`config.mk`:
```
export PLATFORM = ihp-sg13g2
export DESIGN_NAME = systolic_operand_feeder
export DESIGN_NICKNAME = d
export VERILOG_FILES = /design/src/rtl/systolic_operand_feeder.sv
export SDC_FILE = /design/constraint.sdc
export NUM_CORES = 1
export LEC_CHECK = 0
export BUFFER_PORTS_ARGS = -buffer_cell sg13g2_buf_4
export CAP_MARGIN = 5
export CORE_UTILIZATION = 30
export DETAILED_ROUTE_END_ITERATION = 10
export SLEW_MARGIN = 20
export SYNTH_ARGS = -nofsm -noshare
export SYNTH_HDL_FRONTEND = slang
export SYNTH_SLANG_ARGS = --single-unit
export TNS_END_PERCENT = 10
```
`constraint.sdc`:
```
create_clock -name clk -period 3.35 [get_ports clk]
set_clock_uncertainty 0.05 [all_clocks]
set_input_delay 1.005 -clock clk [delete_from_list [all_inputs] [get_ports clk]]
set_output_delay 1.005 -clock clk [all_outputs]
set_load 0.005 [all_outputs]
```
`src/rtl/systolic_operand_feeder.sv`:
```
// Buffers 3x3 operand matrices A/B and streams them into the 3x3 systolic array, then flushes and pulses done.
// Start-to-done latency is (3 + 2*SKEW) + FLUSH_CYCLES cycles; writes and start are accepted only while idle.
module systolic_operand_feeder #(
  parameter int DATA_W       = 8,
  parameter int FLUSH_CYCLES = 4,
  parameter int SKEW         = 0
) (
  input  logic              clk,
  input  logic              reset,
  input  logic              wr_en,
  input  logic              wr_sel,
  input  logic [3:0]        wr_addr,
  input  logic [DATA_W-1:0] wr_data,
  input  logic              start,
  output logic              busy,
  output logic              done,
  output logic              valid_out,
  output logic [DATA_W-1:0] a1,
  output logic [DATA_W-1:0] a2,
  output logic [DATA_W-1:0] a3,
  output logic [DATA_W-1:0] b1,
  output logic [DATA_W-1:0] b2,
  output logic [DATA_W-1:0] b3
);

  localparam int         L         = 3 + 2 * SKEW;
  localparam logic [2:0] LAST_BEAT = 3'(L - 1);
  localparam logic [3:0] FLUSH_M1  = 4'(FLUSH_CYCLES - 1);

  typedef enum logic [1:0] {S_IDLE, S_STREAM, S_FLUSH, S_DONE} state_t;

  state_t            r_state, w_state_nx;
  logic [2:0]        r_beat, w_beat_nx;
  logic [3:0]        r_flush, w_flush_nx;
  logic [DATA_W-1:0] r_a [9];
  logic [DATA_W-1:0] r_b [9];
  logic [DATA_W-1:0] w_a_nx [9];
  logic [DATA_W-1:0] w_b_nx [9];
  logic [DATA_W-1:0] r_ao [3];
  logic [DATA_W-1:0] r_bo [3];
  logic [DATA_W-1:0] w_ao [3];
  logic [DATA_W-1:0] w_bo [3];
  logic              r_busy, r_done, r_vld;

  // Buffer contents after this edge; the operand mux reads these so a write coinciding with start is streamed.
  always_comb begin
    for (int n = 0; n < 9; n++) begin
      w_a_nx[n] = r_a[n];
      w_b_nx[n] = r_b[n];
    end
    if (r_state == S_IDLE && wr_en && wr_addr <= 4'd8) begin
      if (wr_sel) w_b_nx[wr_addr] = wr_data;
      else        w_a_nx[wr_addr] = wr_data;
    end
  end

  always_comb begin
    w_state_nx = r_state;
    w_beat_nx  = r_beat;
    w_flush_nx = r_flush;
    case (r_state)
      S_IDLE: begin
        if (start) begin
          w_state_nx = S_STREAM;
          w_beat_nx  = 3'd0;
        end
      end
      S_STREAM: begin
        if (r_beat == LAST_BEAT) begin
          w_state_nx = S_FLUSH;
          w_flush_nx = FLUSH_M1;
        end else begin
          w_beat_nx = r_beat + 3'd1;
        end
      end
      S_FLUSH: begin
        if (r_flush == 4'd0) w_state_nx = S_DONE;
        else                 w_flush_nx = r_flush - 4'd1;
      end
      S_DONE:  w_state_nx = S_IDLE;
      default: w_state_nx = S_IDLE;
    endcase
  end

  // Lane i lags by i*SKEW beats; out-of-window lanes carry zero.
  always_comb begin
    int k;
    k = 0;
    for (int i = 0; i < 3; i++) begin
      w_ao[i] = '0;
      w_bo[i] = '0;
      if (w_state_nx == S_STREAM) begin
        k = int'(w_beat_nx) - i * SKEW;
        if (k >= 0 && k <= 2) begin
          w_ao[i] = w_a_nx[4'(i * 3 + k)];
          w_bo[i] = w_b_nx[4'(k * 3 + i)];
        end
      end
    end
  end

  always_ff @(posedge clk or negedge reset) begin
    if (!reset) begin
      r_state <= S_IDLE;
      r_beat  <= '0;
      r_flush <= '0;
      r_busy  <= 1'b0;
      r_done  <= 1'b0;
      r_vld   <= 1'b0;
      for (int n = 0; n < 9; n++) begin
        r_a[n] <= '0;
        r_b[n] <= '0;
      end
      for (int i = 0; i < 3; i++) begin
        r_ao[i] <= '0;
        r_bo[i] <= '0;
      end
    end else begin
      r_state <= w_state_nx;
      r_beat  <= w_beat_nx;
      r_flush <= w_flush_nx;
      r_busy  <= (w_state_nx == S_STREAM) || (w_state_nx == S_FLUSH);
      r_done  <= (w_state_nx == S_DONE);
      r_vld   <= (w_state_nx == S_STREAM);
      for (int n = 0; n < 9; n++) begin
        r_a[n] <= w_a_nx[n];
        r_b[n] <= w_b_nx[n];
      end
      for (int i = 0; i < 3; i++) begin
        r_ao[i] <= w_ao[i];
        r_bo[i] <= w_bo[i];
      end
    end
  end

  assign busy      = r_busy;
  assign done      = r_done;
  assign valid_out = r_vld;
  assign a1        = r_ao[0];
  assign a2        = r_ao[1];
  assign a3        = r_ao[2];
  assign b1        = r_bo[0];
  assign b2        = r_bo[1];
  assign b3        = r_bo[2];

endmodule

```
`ihp-sg13g2_excerpts/config.mk`:
```
# From ihp-sg13g2/config.mk (excerpt)
# A value set with ?= is a default, which the design's own settings replace.
export DONT_USE_CELLS += \
sg13g2_lgcp_1 \
sg13g2_sighold \
sg13g2_slgcp_1 \
sg13g2_dfrbp_2
export MIN_ROUTING_LAYER    ?= Metal2
export MAX_ROUTING_LAYER    ?= Metal5
```
`ihp-sg13g2_excerpts/tech.lef`:
```
# From ihp-sg13g2/lef/sg13g2_tech.lef (excerpt)
LAYER Metal1
  TYPE ROUTING ;
  DIRECTION HORIZONTAL ;
  PITCH 0.42 ;
  WIDTH 0.16 ;
END Metal1
LAYER Metal2
  TYPE ROUTING ;
  DIRECTION VERTICAL ;
  PITCH 0.48 ;
  WIDTH 0.20 ;
END Metal2
LAYER Metal3
  TYPE ROUTING ;
  DIRECTION HORIZONTAL ;
  PITCH 0.42 ;
  WIDTH 0.20 ;
END Metal3
LAYER Metal4
  TYPE ROUTING ;
  DIRECTION VERTICAL ;
  PITCH 0.48 ;
  WIDTH 0.20 ;
END Metal4
LAYER Metal5
  TYPE ROUTING ;
  DIRECTION HORIZONTAL ;
  PITCH 0.42 ;
  WIDTH 0.20 ;
END Metal5
# From ihp-sg13g2/lef/sg13g2_stdcell.lef (excerpt)
SITE CoreSite
  CLASS CORE ;
  SIZE 0.48 BY 3.78 ;
END CoreSite
```
`ihp-sg13g2_excerpts/setRC.tcl`:
```
# From ihp-sg13g2/setRC.tcl (excerpt)
# Resistance in kohm and capacitance in pF, per um of wire. Final timing uses extracted values instead.
set_layer_rc -layer Metal2 -resistance 2.53519E-03 -capacitance 1.69121E-04
set_layer_rc -layer Metal3 -resistance 1.54329E-03 -capacitance 1.82832E-04
set_layer_rc -layer Metal4 -resistance 6.31424E-04 -capacitance 1.66454E-04
set_layer_rc -layer Metal5 -resistance 6.84051E-04 -capacitance 8.57431E-05
set_wire_rc -signal -resistance 2.07259E-03 -capacitance 1.73072E-04
set_wire_rc -clock -resistance 2.48603E-03 -capacitance 1.44812E-04
```
`ihp-sg13g2_excerpts/cells.lib`:
```
/* Parts of the Liberty data used for synthesis and timing (excerpt, values as in the source). It
   holds, for a selection of cell families, the type with the most total area after synthesis (run
   1). It also covers part of the worst setup path after synthesis (run 1). Delay tables are given
   for some arcs of that path, cut to the rows and columns near its slews and loads. Where several
   tables fit an arc's edges, the slowest sets its delay; tables that set no delay on this path are
   left out. Further tables are examples, with their first few index points only. Other cells,
   attributes and tables are omitted. */
/* ihp-sg13g2/lib/sg13g2_stdcell_typ_1p20V_25C.lib */
library (sg13g2_stdcell_typ_1p20V_25C) {
  delay_model : table_lookup;
  capacitive_load_unit (1,pf);
  leakage_power_unit : "1pW";
  time_unit : "1ns";
  voltage_unit : "1V";
  nom_temperature : 25;
  nom_voltage : 1.2;
  operating_conditions (sg13g2_stdcell_typ_1p20V_25C) {
    process : 1;
    temperature : 25;
    voltage : 1.2;
  }
  power_lut_template (POWER_7x7ds1) {
    variable_1 : input_transition_time;
    variable_2 : total_output_net_capacitance;
  }
  lu_table_template (TIMING_DELAY_7x7ds1) {
    variable_1 : input_net_transition;
    variable_2 : total_output_net_capacitance;
  }
  power_lut_template (passive_POWER_7x1ds1) {
    variable_1 : input_transition_time;
  }
  cell (sg13g2_a21o_1) {
    area : 12.7008;
    pin (X) {
      direction : "output";
      function : "((A1*A2)+B1)";
      max_capacitance : 0.3;
      timing () {
        related_pin : "B1";
        timing_sense : positive_unate;
        timing_type : combinational;
        when : "(A1 * !A2)";
        cell_fall (TIMING_DELAY_7x7ds1) {
          index_1 ("0.0186, 0.0966");
          index_2 ("0.001, 0.0234");
          values ( \
            "0.0901402, 0.154753", \
            "0.12255, 0.187535" \
          );
        }
      }
    }
    pin (A1) {
      direction : "input";
      capacitance : 0.00271758;
    }
    pin (A2) {
      direction : "input";
      capacitance : 0.00280734;
    }
    pin (B1) {
      direction : "input";
      capacitance : 0.00263163;
    }
  }
  cell (sg13g2_a22oi_1) {
    area : 10.8486;
    cell_leakage_power : 138.865;
    pin (Y) {
      direction : "output";
      function : "!((A1*A2)+(B1*B2))";
      max_capacitance : 0.3;
    }
    pin (A1) {
      direction : "input";
      capacitance : 0.00310361;
    }
    pin (A2) {
      direction : "input";
      capacitance : 0.00309569;
    }
    pin (B1) {
      direction : "input";
      capacitance : 0.00303787;
    }
    pin (B2) {
      direction : "input";
      capacitance : 0.00301539;
    }
  }
  cell (sg13g2_buf_4) {
    area : 14.5152;
    pin (X) {
      direction : "output";
      function : "A";
      max_capacitance : 1.2;
      timing () {
        related_pin : "A";
        timing_sense : positive_unate;
        timing_type : combinational;
        cell_fall (TIMING_DELAY_7x7ds1) {
          index_1 ("0.0186, 0.0966, 0.174");
          index_2 ("0.001, 0.0936, 0.156");
          values ( \
            "0.0624446, 0.126646, 0.162059", \
            "0.0998451, 0.165055, 0.200625", \
            "0.124525, 0.191821, 0.227359" \
          );
        }
      }
    }
    pin (A) {
      direction : "input";
      capacitance : 0.00370215;
    }
  }
  cell (sg13g2_dfrbpq_1) {
    area : 48.9888;
    cell_leakage_power : 510.516;
    pin (Q) {
      direction : "output";
      function : "IQ";
      max_capacitance : 0.3;
    }
    pin (CLK) {
      direction : "input";
      capacitance : 0.00276968;
      internal_power () {
        rise_power (passive_POWER_7x1ds1) {
          index_1 ("0.0186, 0.0966, 0.174");
          values ( \
            "0.0110468, 0.0106605, 0.0106869" \
          );
        }
      }
    }
    pin (D) {
      direction : "input";
      capacitance : 0.00141962;
    }
    pin (RESET_B) {
      direction : "input";
      capacitance : 0.00508666;
    }
    ff (IQ,IQN) {
      clear : "RESET_B'";
      clocked_on : "CLK";
      next_state : "D";
    }
  }
  cell (sg13g2_mux2_1) {
    area : 18.144;
    cell_leakage_power : 246.339;
    pin (X) {
      direction : "output";
      function : "(!S*A0)+(S*A1)";
      max_capacitance : 0.3;
      internal_power () {
        related_pin : "S";
        rise_power (POWER_7x7ds1) {
          index_1 ("0.0186, 0.0966, 0.174");
          index_2 ("0.001, 0.0234, 0.039");
          values ( \
            "0.00907677, 0.00945737, 0.00948487", \
            "0.00898543, 0.00934673, 0.00940513", \
            "0.00895423, 0.00924473, 0.00930633" \
          );
        }
      }
    }
    pin (A0) {
      direction : "input";
      capacitance : 0.00278055;
    }
    pin (A1) {
      direction : "input";
      capacitance : 0.00288461;
    }
    pin (S) {
      direction : "input";
      capacitance : 0.00505031;
    }
  }
  cell (sg13g2_nand2b_2) {
    area : 14.5152;
    pin (Y) {
      direction : "output";
      function : "!(!A_N*B)";
      max_capacitance : 0.6;
      timing () {
        related_pin : "A_N";
        timing_sense : positive_unate;
        timing_type : combinational;
        cell_fall (TIMING_DELAY_7x7ds1) {
          index_1 ("0.0186, 0.0966, 0.174");
          index_2 ("0.001, 0.0468, 0.078");
          values ( \
            "0.0842136, 0.188233, 0.254974", \
            "0.122387, 0.226631, 0.293458", \
            "0.148539, 0.254066, 0.320917" \
          );
        }
      }
    }
    pin (A_N) {
      direction : "input";
      capacitance : 0.00219968;
    }
    pin (B) {
      direction : "input";
      capacitance : 0.00561566;
    }
  }
  cell (sg13g2_nor4_2) {
    area : 21.7728;
    pin (Y) {
      direction : "output";
      function : "!(A+B+C+D)";
      max_capacitance : 0.6;
      timing () {
        related_pin : "C";
        timing_sense : negative_unate;
        timing_type : combinational;
        cell_rise (TIMING_DELAY_7x7ds1) {
          index_1 ("0.0186, 0.0966");
          index_2 ("0.001, 0.0468, 0.078");
          values ( \
            "0.0914896, 0.366506, 0.550948", \
            "0.115165, 0.392629, 0.577629" \
          );
        }
      }
    }
    pin (A) {
      direction : "input";
      capacitance : 0.00575888;
    }
    pin (B) {
      direction : "input";
      capacitance : 0.00571716;
    }
    pin (C) {
      direction : "input";
      capacitance : 0.00567206;
    }
    pin (D) {
      direction : "input";
      capacitance : 0.00553397;
    }
  }
  cell (sg13g2_o21ai_1) {
    area : 9.072;
    cell_leakage_power : 126.64;
    pin (Y) {
      direction : "output";
      function : "!((A1+A2)*B1)";
      max_capacitance : 0.3;
    }
    pin (A1) {
      direction : "input";
      capacitance : 0.00337155;
    }
    pin (A2) {
      direction : "input";
      capacitance : 0.0033406;
    }
    pin (B1) {
      direction : "input";
      capacitance : 0.00320963;
    }
  }
}
```
Cells and area after synthesis (run 1), for the excerpt's cell types
{"lib_cell": "dfrbpq_1", "n": 204, "area_um2": 9993.7}
{"lib_cell": "mux2_1", "n": 167, "area_um2": 3030.0}
{"lib_cell": "o21ai_1", "n": 58, "area_um2": 526.2}
{"lib_cell": "a22oi_1", "n": 39, "area_um2": 423.1}
{"lib_cell": "a21o_1", "n": 19, "area_um2": 241.3}
{"lib_cell": "buf_4", "n": 7, "area_um2": 101.6}
{"lib_cell": "nor4_2", "n": 1, "area_um2": 21.8}
{"lib_cell": "nand2b_2", "n": 1, "area_um2": 14.5}
{"lib_cell": "other types (26)", "n": 342, "area_um2": 3066.3}
{"lib_cell": "all cells", "n": 838, "area_um2": 17418.6}

Cell delays on the worst setup path before layout (run 1)
OpenSTA, ideal clock, no wires.
{"block": "synth_path_start", "kind": "input to register", "input_arrival_ns": 1.0050}
{"lib_cell": "buf_4", "pins": "A->X", "edges": "fall->fall", "input_transition_ns": 0.0000, "output_load_pF": 0.0274, "cell_delay_ns": 0.0718}
{"lib_cell": "nand2b_2", "pins": "A_N->Y", "edges": "fall->fall", "input_transition_ns": 0.0350, "output_load_pF": 0.0142, "cell_delay_ns": 0.1222}
{"lib_cell": "nor4_2", "pins": "C->Y", "edges": "fall->rise", "input_transition_ns": 0.0630, "output_load_pF": 0.0257, "cell_delay_ns": 0.2542}
{"lib_cell": "nand2_2", "pins": "B->Y", "edges": "rise->fall", "input_transition_ns": 0.2744, "output_load_pF": 0.0084, "cell_delay_ns": 0.1064}
{"lib_cell": "buf_8", "pins": "A->X", "edges": "fall->fall", "input_transition_ns": 0.0668, "output_load_pF": 0.0428, "cell_delay_ns": 0.1009}
{"lib_cell": "mux2_1", "pins": "A0->X", "edges": "fall->fall", "input_transition_ns": 0.0329, "output_load_pF": 0.0036, "cell_delay_ns": 0.1114}
{"lib_cell": "buf_4", "pins": "A->X", "edges": "fall->fall", "input_transition_ns": 0.0376, "output_load_pF": 0.0189, "cell_delay_ns": 0.0840}
{"lib_cell": "o21ai_1", "pins": "A2->Y", "edges": "fall->rise", "input_transition_ns": 0.0300, "output_load_pF": 0.0071, "cell_delay_ns": 0.1057}
{"lib_cell": "o21ai_1", "pins": "A2->Y", "edges": "rise->fall", "input_transition_ns": 0.1100, "output_load_pF": 0.0026, "cell_delay_ns": 0.0724}
{"lib_cell": "a21o_1", "pins": "B1->X", "edges": "fall->fall", "input_transition_ns": 0.0432, "output_load_pF": 0.0014, "cell_delay_ns": 0.1016}
{"block": "synth_path_end", "t_arrival_ns": 2.1356, "required_ns": 3.1811, "setup_slack_ns": 1.0454}

==> impl.org, run 1 <==
** Yosys
- Count of different cell masters after synthesis :: 34
- Number of warnings issued by yosys :: 1
- Area leader, netlist :: sg13g2_dfrbpq_1
- Total standard cell area after synthesis :: 0.0174 mm2
- After synthesis, the largest area contributor takes up 57.4% of total cell area.
- Synth area leaders :: sg13g2_dfrbpq_1, sg13g2_mux2_1, sg13g2_o21ai_1
- After synthesis the netlist holds a flip-flop and latch count of between 200 and 250.
- Post-Synthesis Cells :: 838
- Commonest cells post-synth :: sg13g2_dfrbpq_1, sg13g2_mux2_1, sg13g2_o21ai_1
- Counting every net in the synthesized netlist gives 855.
- After Yosys synthesis, and, or, nand and nor cells account for between 10% and 20% of the synthesized area.
- Fraction of the yosys area taken by sequential cells :: 57.4%
- Fraction of synthesized area in multiplexers :: 18.1%
- Largest family of logic cells by synthesized area :: multiplexers
- Prevailing post-synth register cell :: sg13g2_dfrbpq_1
- Synthesized-area fraction occupied by ao, oa, aoi and oai cells :: 8.98%
- sg13g2_dfrbpq_1 is the most common cell in the netlist.
- The synthesized netlist devotes 0.167% of its cell area to XOR and XNOR gates.
- In this run the mean area of a mapped cell was 20.8 um2.

** Timing
- Timing-limited maximum frequency :: 391 MHz
- Headroom to the max-slew limit came out at approximately three quarters.
- Final count of pins violating max slew :: 0
- For the pin with the worst max-slew slack, the measured transition is 0.609 ns.
- The worst path needs ~2.6 ns of the cycle, external delays included.
- Summed over all failing endpoints, the final setup total negative slack is 0 ns.
- Unrepaired setup endpoints after global routing :: false
- Final setup violation count :: 0
- The hold violation total from the final report was 0.
- The tightest hold path in the finished design has a slack of 0.228 ns.
- The max-fanout violation count was 0.
- Fin crit share :: 76.3%

** CTS
- Maximum number of buffers from clock root to sink :: 3
- Once the clock tree was built, the resizer swapped 0 gates to a different size.
- CTS Buf Count :: 31
- TritonCTS built the clock tree.
- Total setup buffers inserted after CTS :: 0
- The cell sitting at the root of the clock tree is a sg13g2_buf_8.
- The H-tree was split into 2 levels.
- Worst-path clk slew :: roughly 0.030 ns
- Number of sinks driven by the clock tree :: between 200 and 250
- In this run, post-CTS hold repair placed 0 buffers.
- Clock insertion delay at the later pin of the skew report :: about 0.30 ns

** Critical path
- Worst setup path startpoint :: wr_en
- Among cell families on the critical path, the largest total delay comes from simple AND/OR/NAND/NOR gates.
- Worst setup slack for register-to-register paths :: 1.20 ns
- Traced cell by cell, the critical path runs through buf_4 > nor2b_1 > nand4_1 > nor2_1 > buf_1 > mux2_1 > mux2_1 > a22oi_1 > nor2_1.
- The worst setup path is captured at a register.
- Largest stage delay on the critical path :: between 0.4 and 0.5 ns
- Startpoint of the most critical register-to-register path :: r_state[0]$_DFF_PN0_
- Worst r2r dst :: a1[3]$_DFF_PN0_
- STA puts the critical path data arrival time at 2.68 ns.
- Critical Path Slowest Stage Cell :: sg13g2_nor2_1
- STA classifies the critical path startpoint as a primary input.
- Number of gates on the worst path with buffers counted :: 9
- CP Buf/Inv Count :: 2
- Worst Setup EP :: a3[7]$_DFF_PN0_
- Critical Setup Path Class :: in -> reg
- Critical Path RT :: 3.47 ns
- Crit Path Max Fanout :: 8
- For the worst flop-to-flop path, the logic depth is 10.

** Route
- Remaining routing DRC violations :: 0
- Final WL :: 35300 um
- The detailed router placed roughly 6700 vias in this run.
- Before antenna repair, the detailed router went through 4 iterations.
- Initial DRC count :: 267
- Antenna-violating nets left :: 0
- Average wire per standard cell :: 36.6 um
- Via-to-Cell Ratio :: 6.94

** Floorplanning
- In this run the horizontal extent of the chip is 276 um.
- The design received a total of 0 well taps at floorplan.
- 68 I/O pins were placed.
- From bottom edge to top edge, the die measures 276 um.
- In this run the core area contains 63 standard-cell rows.
- After floorplanning, the core was sized to cover 0.0573 mm2.
- Area enclosed by the die boundary :: 0.0762 mm2
- Starting Density :: 30.4%

** Global route
- The first global-routing pass estimated 53700 um of wire.
- Entering global routing, the biggest net connects 9 pins.
- Residual overflow from global routing :: 0
- Via count of the first global-routing pass :: 7322
- The number of antenna violations at the first check in global routing came to 0.
- Gr usage total :: 6.05%

** Layout
- Layout filler cell count :: 3569
- From synthesis to final layout, the design area changed by 13.8%.
- Fraction of layout instances using a drive strength above 1 :: 11.3%
- 0 antenna diodes ended up in the layout.
- Final-stage net count :: 981
- Post-route standard cell area excluding fillers :: 0.0198 mm2

** Power and ir drop
- The worst-case IR drop observed on VDD is about 0.015 V.
- Power spread over the standard cell area amounts to between 400 and 500 mW/mm2.
- Static leakage power :: 2.47 uW

** Place
- Detail Placement HPWL :: 26500 um
- Final weighted congestion of routability-driven global placement :: 0.475
- In this run the cell area measured after placement is 0.0184 mm2.
- Number of buffer cells added on primary ports :: 67

** Hold path
- Number of stages on the worst hold path :: 1
- The min-delay analysis places its worst path in the category reg -> reg.

** Status
- The flow ran to the end, and the final reports show no timing, DRC or antenna violations.

** Run
- Max-cap violations in this run came to 0.
[cells in the final DEF, fill, tap and decap left out]
cell type,count
sg13g2_nand3_1,21
sg13g2_nand2_1,52
sg13g2_nor2b_1,16
sg13g2_buf_2,3
sg13g2_nand2_2,1
sg13g2_nand3b_1,4
sg13g2_mux4_1,3
sg13g2_nand2b_2,1
sg13g2_buf_4,67
sg13g2_a221oi_1,12
sg13g2_and3_1,2
sg13g2_inv_1,25
sg13g2_buf_8,5
sg13g2_o21ai_1,58
sg13g2_xor2_1,2
sg13g2_nor4_2,1
sg13g2_nor3_1,17
sg13g2_buf_1,108
sg13g2_nor4_1,5
sg13g2_inv_2,1
sg13g2_or3_1,8
sg13g2_inv_8,1
sg13g2_a21oi_1,22
sg13g2_a21o_1,19
sg13g2_nand2b_1,14
sg13g2_a22oi_1,39
sg13g2_buf_16,28
sg13g2_nand4_1,4
sg13g2_or2_1,7
sg13g2_mux2_1,167
sg13g2_or4_1,2
sg13g2_dfrbpq_1,204
sg13g2_and4_1,1
sg13g2_inv_4,1
sg13g2_and2_1,5
sg13g2_nor2_1,39
[worst register-to-register path, stage delays in order, from the launching register on]
cell	delay (ns)
sg13g2_dfrbpq_1	0.20
sg13g2_buf_1	0.15
sg13g2_buf_1	0.20
sg13g2_nor2b_1	0.15
sg13g2_a22oi_1	0.12
sg13g2_and2_1	0.21
sg13g2_nor2_1	0.36
sg13g2_buf_1	0.29
sg13g2_buf_1	0.16
sg13g2_o21ai_1	0.07
sg13g2_nand3_1	0.06
[sequential cells by signal, summed over array words and instances (netlist names)]
register   count
r_b           72
b3             8
a3             8
b1             8
b2             8
valid_out      1
a1             8
r_flush        4
a2             8
r_beat         3
done           1
r_state        2
busy           1
r_a           72
[kinds of logic (layout without fill, tap and decap cells)]
family                 count (synthesis)  after routing
buffers and inverters                112            239
AO/OA/AOI/OAI                        150            150
XOR/XNOR                               2              2
flip-flops                           204            204
AND/OR/NAND/NOR                      200            200
multiplexers                         170            170
[stage by stage]
step,worst slack [ns],util (%),total power [uW],instances
5_1_grt,0.673,34.6,9050,965
3_5_place_dp,0.515,32.2,6670,931
6_report,0.792,34.6,8690,965
2_1_floorplan,1.05,-,5910,838
4_1_cts,0.809,34.6,8710,965
3_3_place_gp,0.560,32.2,6630,931
[per-layer routing]
layer | track usage (%) | routed length (um)
Metal2 | 14.1 | 18200
Metal3 | 10.4 | 16700
Metal4 | 0.00566 | 469
Metal5 | 0 | 16
[power breakdown]
group	switching, uW	total, uW	internal (uW)
clock network	717	2040	1320
logic	1390	2440	1040
registers	142	4210	4070
[worst min path at each step]
stage	slack (ns)	startpoint	end
floorplan	0.19	r_flush[3]$_DFFE_PN0P_	done$_DFF_PN0_
global placement	0.21	r_flush[3]$_DFFE_PN0P_	done$_DFF_PN0_
detailed placement	0.22	r_flush[3]$_DFFE_PN0P_	r_flush[3]$_DFFE_PN0P_
CTS	0.23	r_flush[3]$_DFFE_PN0P_	done$_DFF_PN0_
global route	0.24	r_flush[3]$_DFFE_PN0P_	done$_DFF_PN0_
finish	0.23	r_flush[3]$_DFFE_PN0P_	done$_DFF_PN0_
[area by class of cell]
class,count,area [um2],area share [%]
sequential,204,9990,50.4
multi-input combinational,522,6490,32.7
clock inverter,1,10.9,0.0549
clock buffer,33,1390,7.00
timing repair buffer,178,1780,8.99
inverter,27,161,0.814
No activity file was read; power rests on OpenSTA's default activity.
==> run 2: changes to the inputs <==
==> constraint.sdc (replaced) <==
create_clock -name clk -period 2.1 [get_ports clk]
set_clock_uncertainty 0.05 [all_clocks]
set_input_delay 0.63 -clock clk [delete_from_list [all_inputs] [get_ports clk]]
set_output_delay 0.63 -clock clk [all_outputs]
set_load 0.005 [all_outputs]
==> impl.org, run 2 (synthesis gave the netlist of run 1 again) <==
** Status
- Result of the run :: finished, final reports clean

** Global route
- Pin count of the biggest net entering global routing :: 9
- The number of antenna violations at the first check in global routing is 0.
- For this run the aggregate overflow at the end of global routing stands at 0.
- In the global route stage, overall resource usage came out at 6.22%.
- The number of global-route vias before repair was between 7000 and 8000.
- Wire length of the first global-routing pass :: between 50000 and 60000 um

** CTS
- The clock net in this run drives a total of approximately 200 sinks.
- TritonCTS created 31 clock buffers.
- Hold-fix buffers, CTS :: 0
- Maximum number of buffers from clock root to sink :: 3
- For the worst-skew pair, the clock arrives at the later sink with an insertion delay of 0.30 ns.
- The H-tree generated during clock tree synthesis spans 2 levels.
- TritonCTS built the clock tree.
- Total setup buffers inserted after CTS :: 0
- Worst-path clk slew :: around 0.030 ns
- The number of gates resized after CTS was 0.
- CTS placed an instance of sg13g2_buf_8 at the clock tree root.

** Critical path
- Worst Path Arrival :: ~2.0 ns
- Of all nets on the critical path, the largest fanout is 8.
- The worst setup path is captured at a register.
- The slowest stage of the critical path is the sg13g2_o21ai_1 cell.
- Critical path launch point type :: register
- The number of buffers and inverters on the critical path is 2.
- At the worst endpoint, the required time is approximately 2.2 ns.
- The endpoint identified for the worst register-to-register timing path is b1[3]$_DFF_PN0_.
- Worst reg-to-reg path cell count :: 7
- Largest stage delay on the critical path :: 0.48 ns
- The startpoint identified for the worst register-to-register timing path is r_beat[1]$_DFF_PN0_.
- Crit path cell chain :: buf_1 > or2_1 > o21ai_1 > buf_1 > nand2_1 > o21ai_1 > o21ai_1
- Cell mode on critical path :: sg13g2_o21ai_1
- In this run the register-to-register setup slack is roughly 0.19 ns.
- Grouping stages by cell kind, the critical path spends the most delay in compound AO/OA/AOI/OAI gates.
- Critical Setup Path Class :: reg -> reg

** Timing
- Actual transition at the worst max-transition pin :: 0.568 ns
- Headroom to the max-slew limit came out at 77.4%.
- Final hold violation count :: 0
- Setup repair after global routing left no endpoint under its margin.
- Fin crit share :: a little over 90%
- Final setup violation count :: 0
- Based on the critical path, the design can be clocked at up to 523 MHz.
- Max-fanout violation count :: 0
- In the final timing run, aggregate negative setup slack is 0 ns.
- Crit path time final :: 1.91 ns
- The number of max-slew violations in the final report was 0.

** Layout
- Number of standard cells in the layout, taps in and fillers out :: 1012
- The number of antenna diodes in the final layout is 0.
- In the layout the commonest cells are sg13g2_dfrbpq_1, sg13g2_mux2_1, sg13g2_buf_1.
- Fraction of layout instances using a drive strength above 1 :: 14.3%
- Fill cells in the final layout number 3538.
- In the final layout, the registers with the most flip-flops are r_a (72), r_b (72).
- Compared with the post-synthesis result, the final layout area differs by 17.1%.
- At the end of the flow, the number of nets in the layout was between 1000 and 1500.
- Leaving out fill and tap cells, the most frequent cell in the layout is sg13g2_dfrbpq_1.

** Run
- Max-cap violations :: 0

** Route
- Initial DRC count :: approximately 300
- Before antenna repair, the detailed router went through 4 iterations.
- Final WL :: 36300 um
- After detailed routing, the wire length on Metal2 is approximately 19000 um.
- In the routed design, unresolved DRC markers number 0.
- After detailed routing, the number of vias per cell comes to 6.78.
- Metal4 WL :: 368 um
- Metal3 Routed Length :: about 17000 um
- The final route contains 6865 vias.
- Dividing the detail-routed wire length by the instance count gives ~36 um.
- Antenna-violating nets left :: 0

** Hold path
- The tightest min-delay check is of the reg -> reg type.
- The path with the worst hold slack has its endpoint at done$_DFF_PN0_.
- Min-Delay Startpoint :: r_flush[3]$_DFFE_PN0P_
- Number of stages on the worst hold path :: 1

** Floorplanning
- 68 I/O pins were placed.
- Die outline width :: 276 um
- During tapcell insertion the tool placed 0 well taps.
- Row count :: 63
- The die covers 0.0762 mm2.
- The die is 276 um tall.
- Starting Density :: 30.4%
- After floorplanning, the core was sized to cover 0.0573 mm2.

** Place
- In this run, placement finished with an instance count of ~1000.
- At the end of routability-driven placement, the weighted congestion stood at 0.468.
- Number of buffer cells added on primary ports :: 67
- Summed over all nets, the half-perimeter wirelength after detailed placement is ~28000 um.

** Power and ir drop
- Max VDD drop :: around 0.0085 V
- P per Cell Area :: 690 mW/mm2
- Static leakage power :: 2.45 uW
## run 2: cell types whose count changed in the layout (fill, tap and decap cells not counted)
cell / previous run / this run
sg13g2_buf_2: 3 / 21
sg13g2_buf_1: 108 / 119
sg13g2_buf_4: 67 / 78
sg13g2_buf_8: 5 / 12
## run 2: metrics by stage
step / total power, uW / utilization (%) / hold WS (ns) / setup WS [ns] / instance area [um2]
after global routing: 14700 / 35.6 / 0.231 / 0.108 / 20400
after global placement: 10800 / 33.2 / 0.210 / -0.0310 / 19000
after floorplan: 9420 / - / 0.191 / 0.170 / 17400
after detailed placement: 10900 / 33.2 / 0.216 / -0.0349 / 19000
after CTS: 14100 / 35.6 / 0.214 / 0.246 / 20400
final: 14100 / 35.6 / 0.214 / 0.187 / 20400
## run 2: layout make-up
cell class,count,area [um2],share of cell area [%]
inverter,27,161,0.792
clock inverter,1,10.9,0.0534
clock buffer,33,1390,6.80
multi-input combinational,522,6490,31.8
sequential,204,9990,49.0
timing repair buffer,225,2350,11.5
## run 2: worst max path at each step
stage	startpoint	endpoint	slack (ns)	cells past startpoint
5_1_grt	r_beat[1]$_DFF_PN0_	b1[3]$_DFF_PN0_	0.11	7
3_3_place_gp	wr_en	a2[4]$_DFF_PN0_	-0.03	10
4_1_cts	r_beat[1]$_DFF_PN0_	b1[6]$_DFF_PN0_	0.25	7
6_report	r_beat[1]$_DFF_PN0_	b1[3]$_DFF_PN0_	0.19	7
2_1_floorplan	wr_addr[3]	b3[7]$_DFF_PN0_	0.17	10
3_5_place_dp	wr_en	a2[4]$_DFF_PN0_	-0.03	10
## run 2: layer usage
| layer | share of wire (%) | vias up | GRT usage, % |
|---|---|---|---|
| Metal1 | - | 3464 | - |
| Metal5 | 0 | - | 0 |
| Metal3 | 47 | 81 | 10.4 |
| Metal4 | 1.0 | 0 | 0.0736 |
| Metal2 | 52 | 3320 | 14.8 |
## run 2: power by group
group / internal (uW) / total (uW) / switching (uW)
combinational: 1840 / 4110 / 2260
sequential: 6490 / 6740 / 242
clock: 2100 / 3230 / 1120
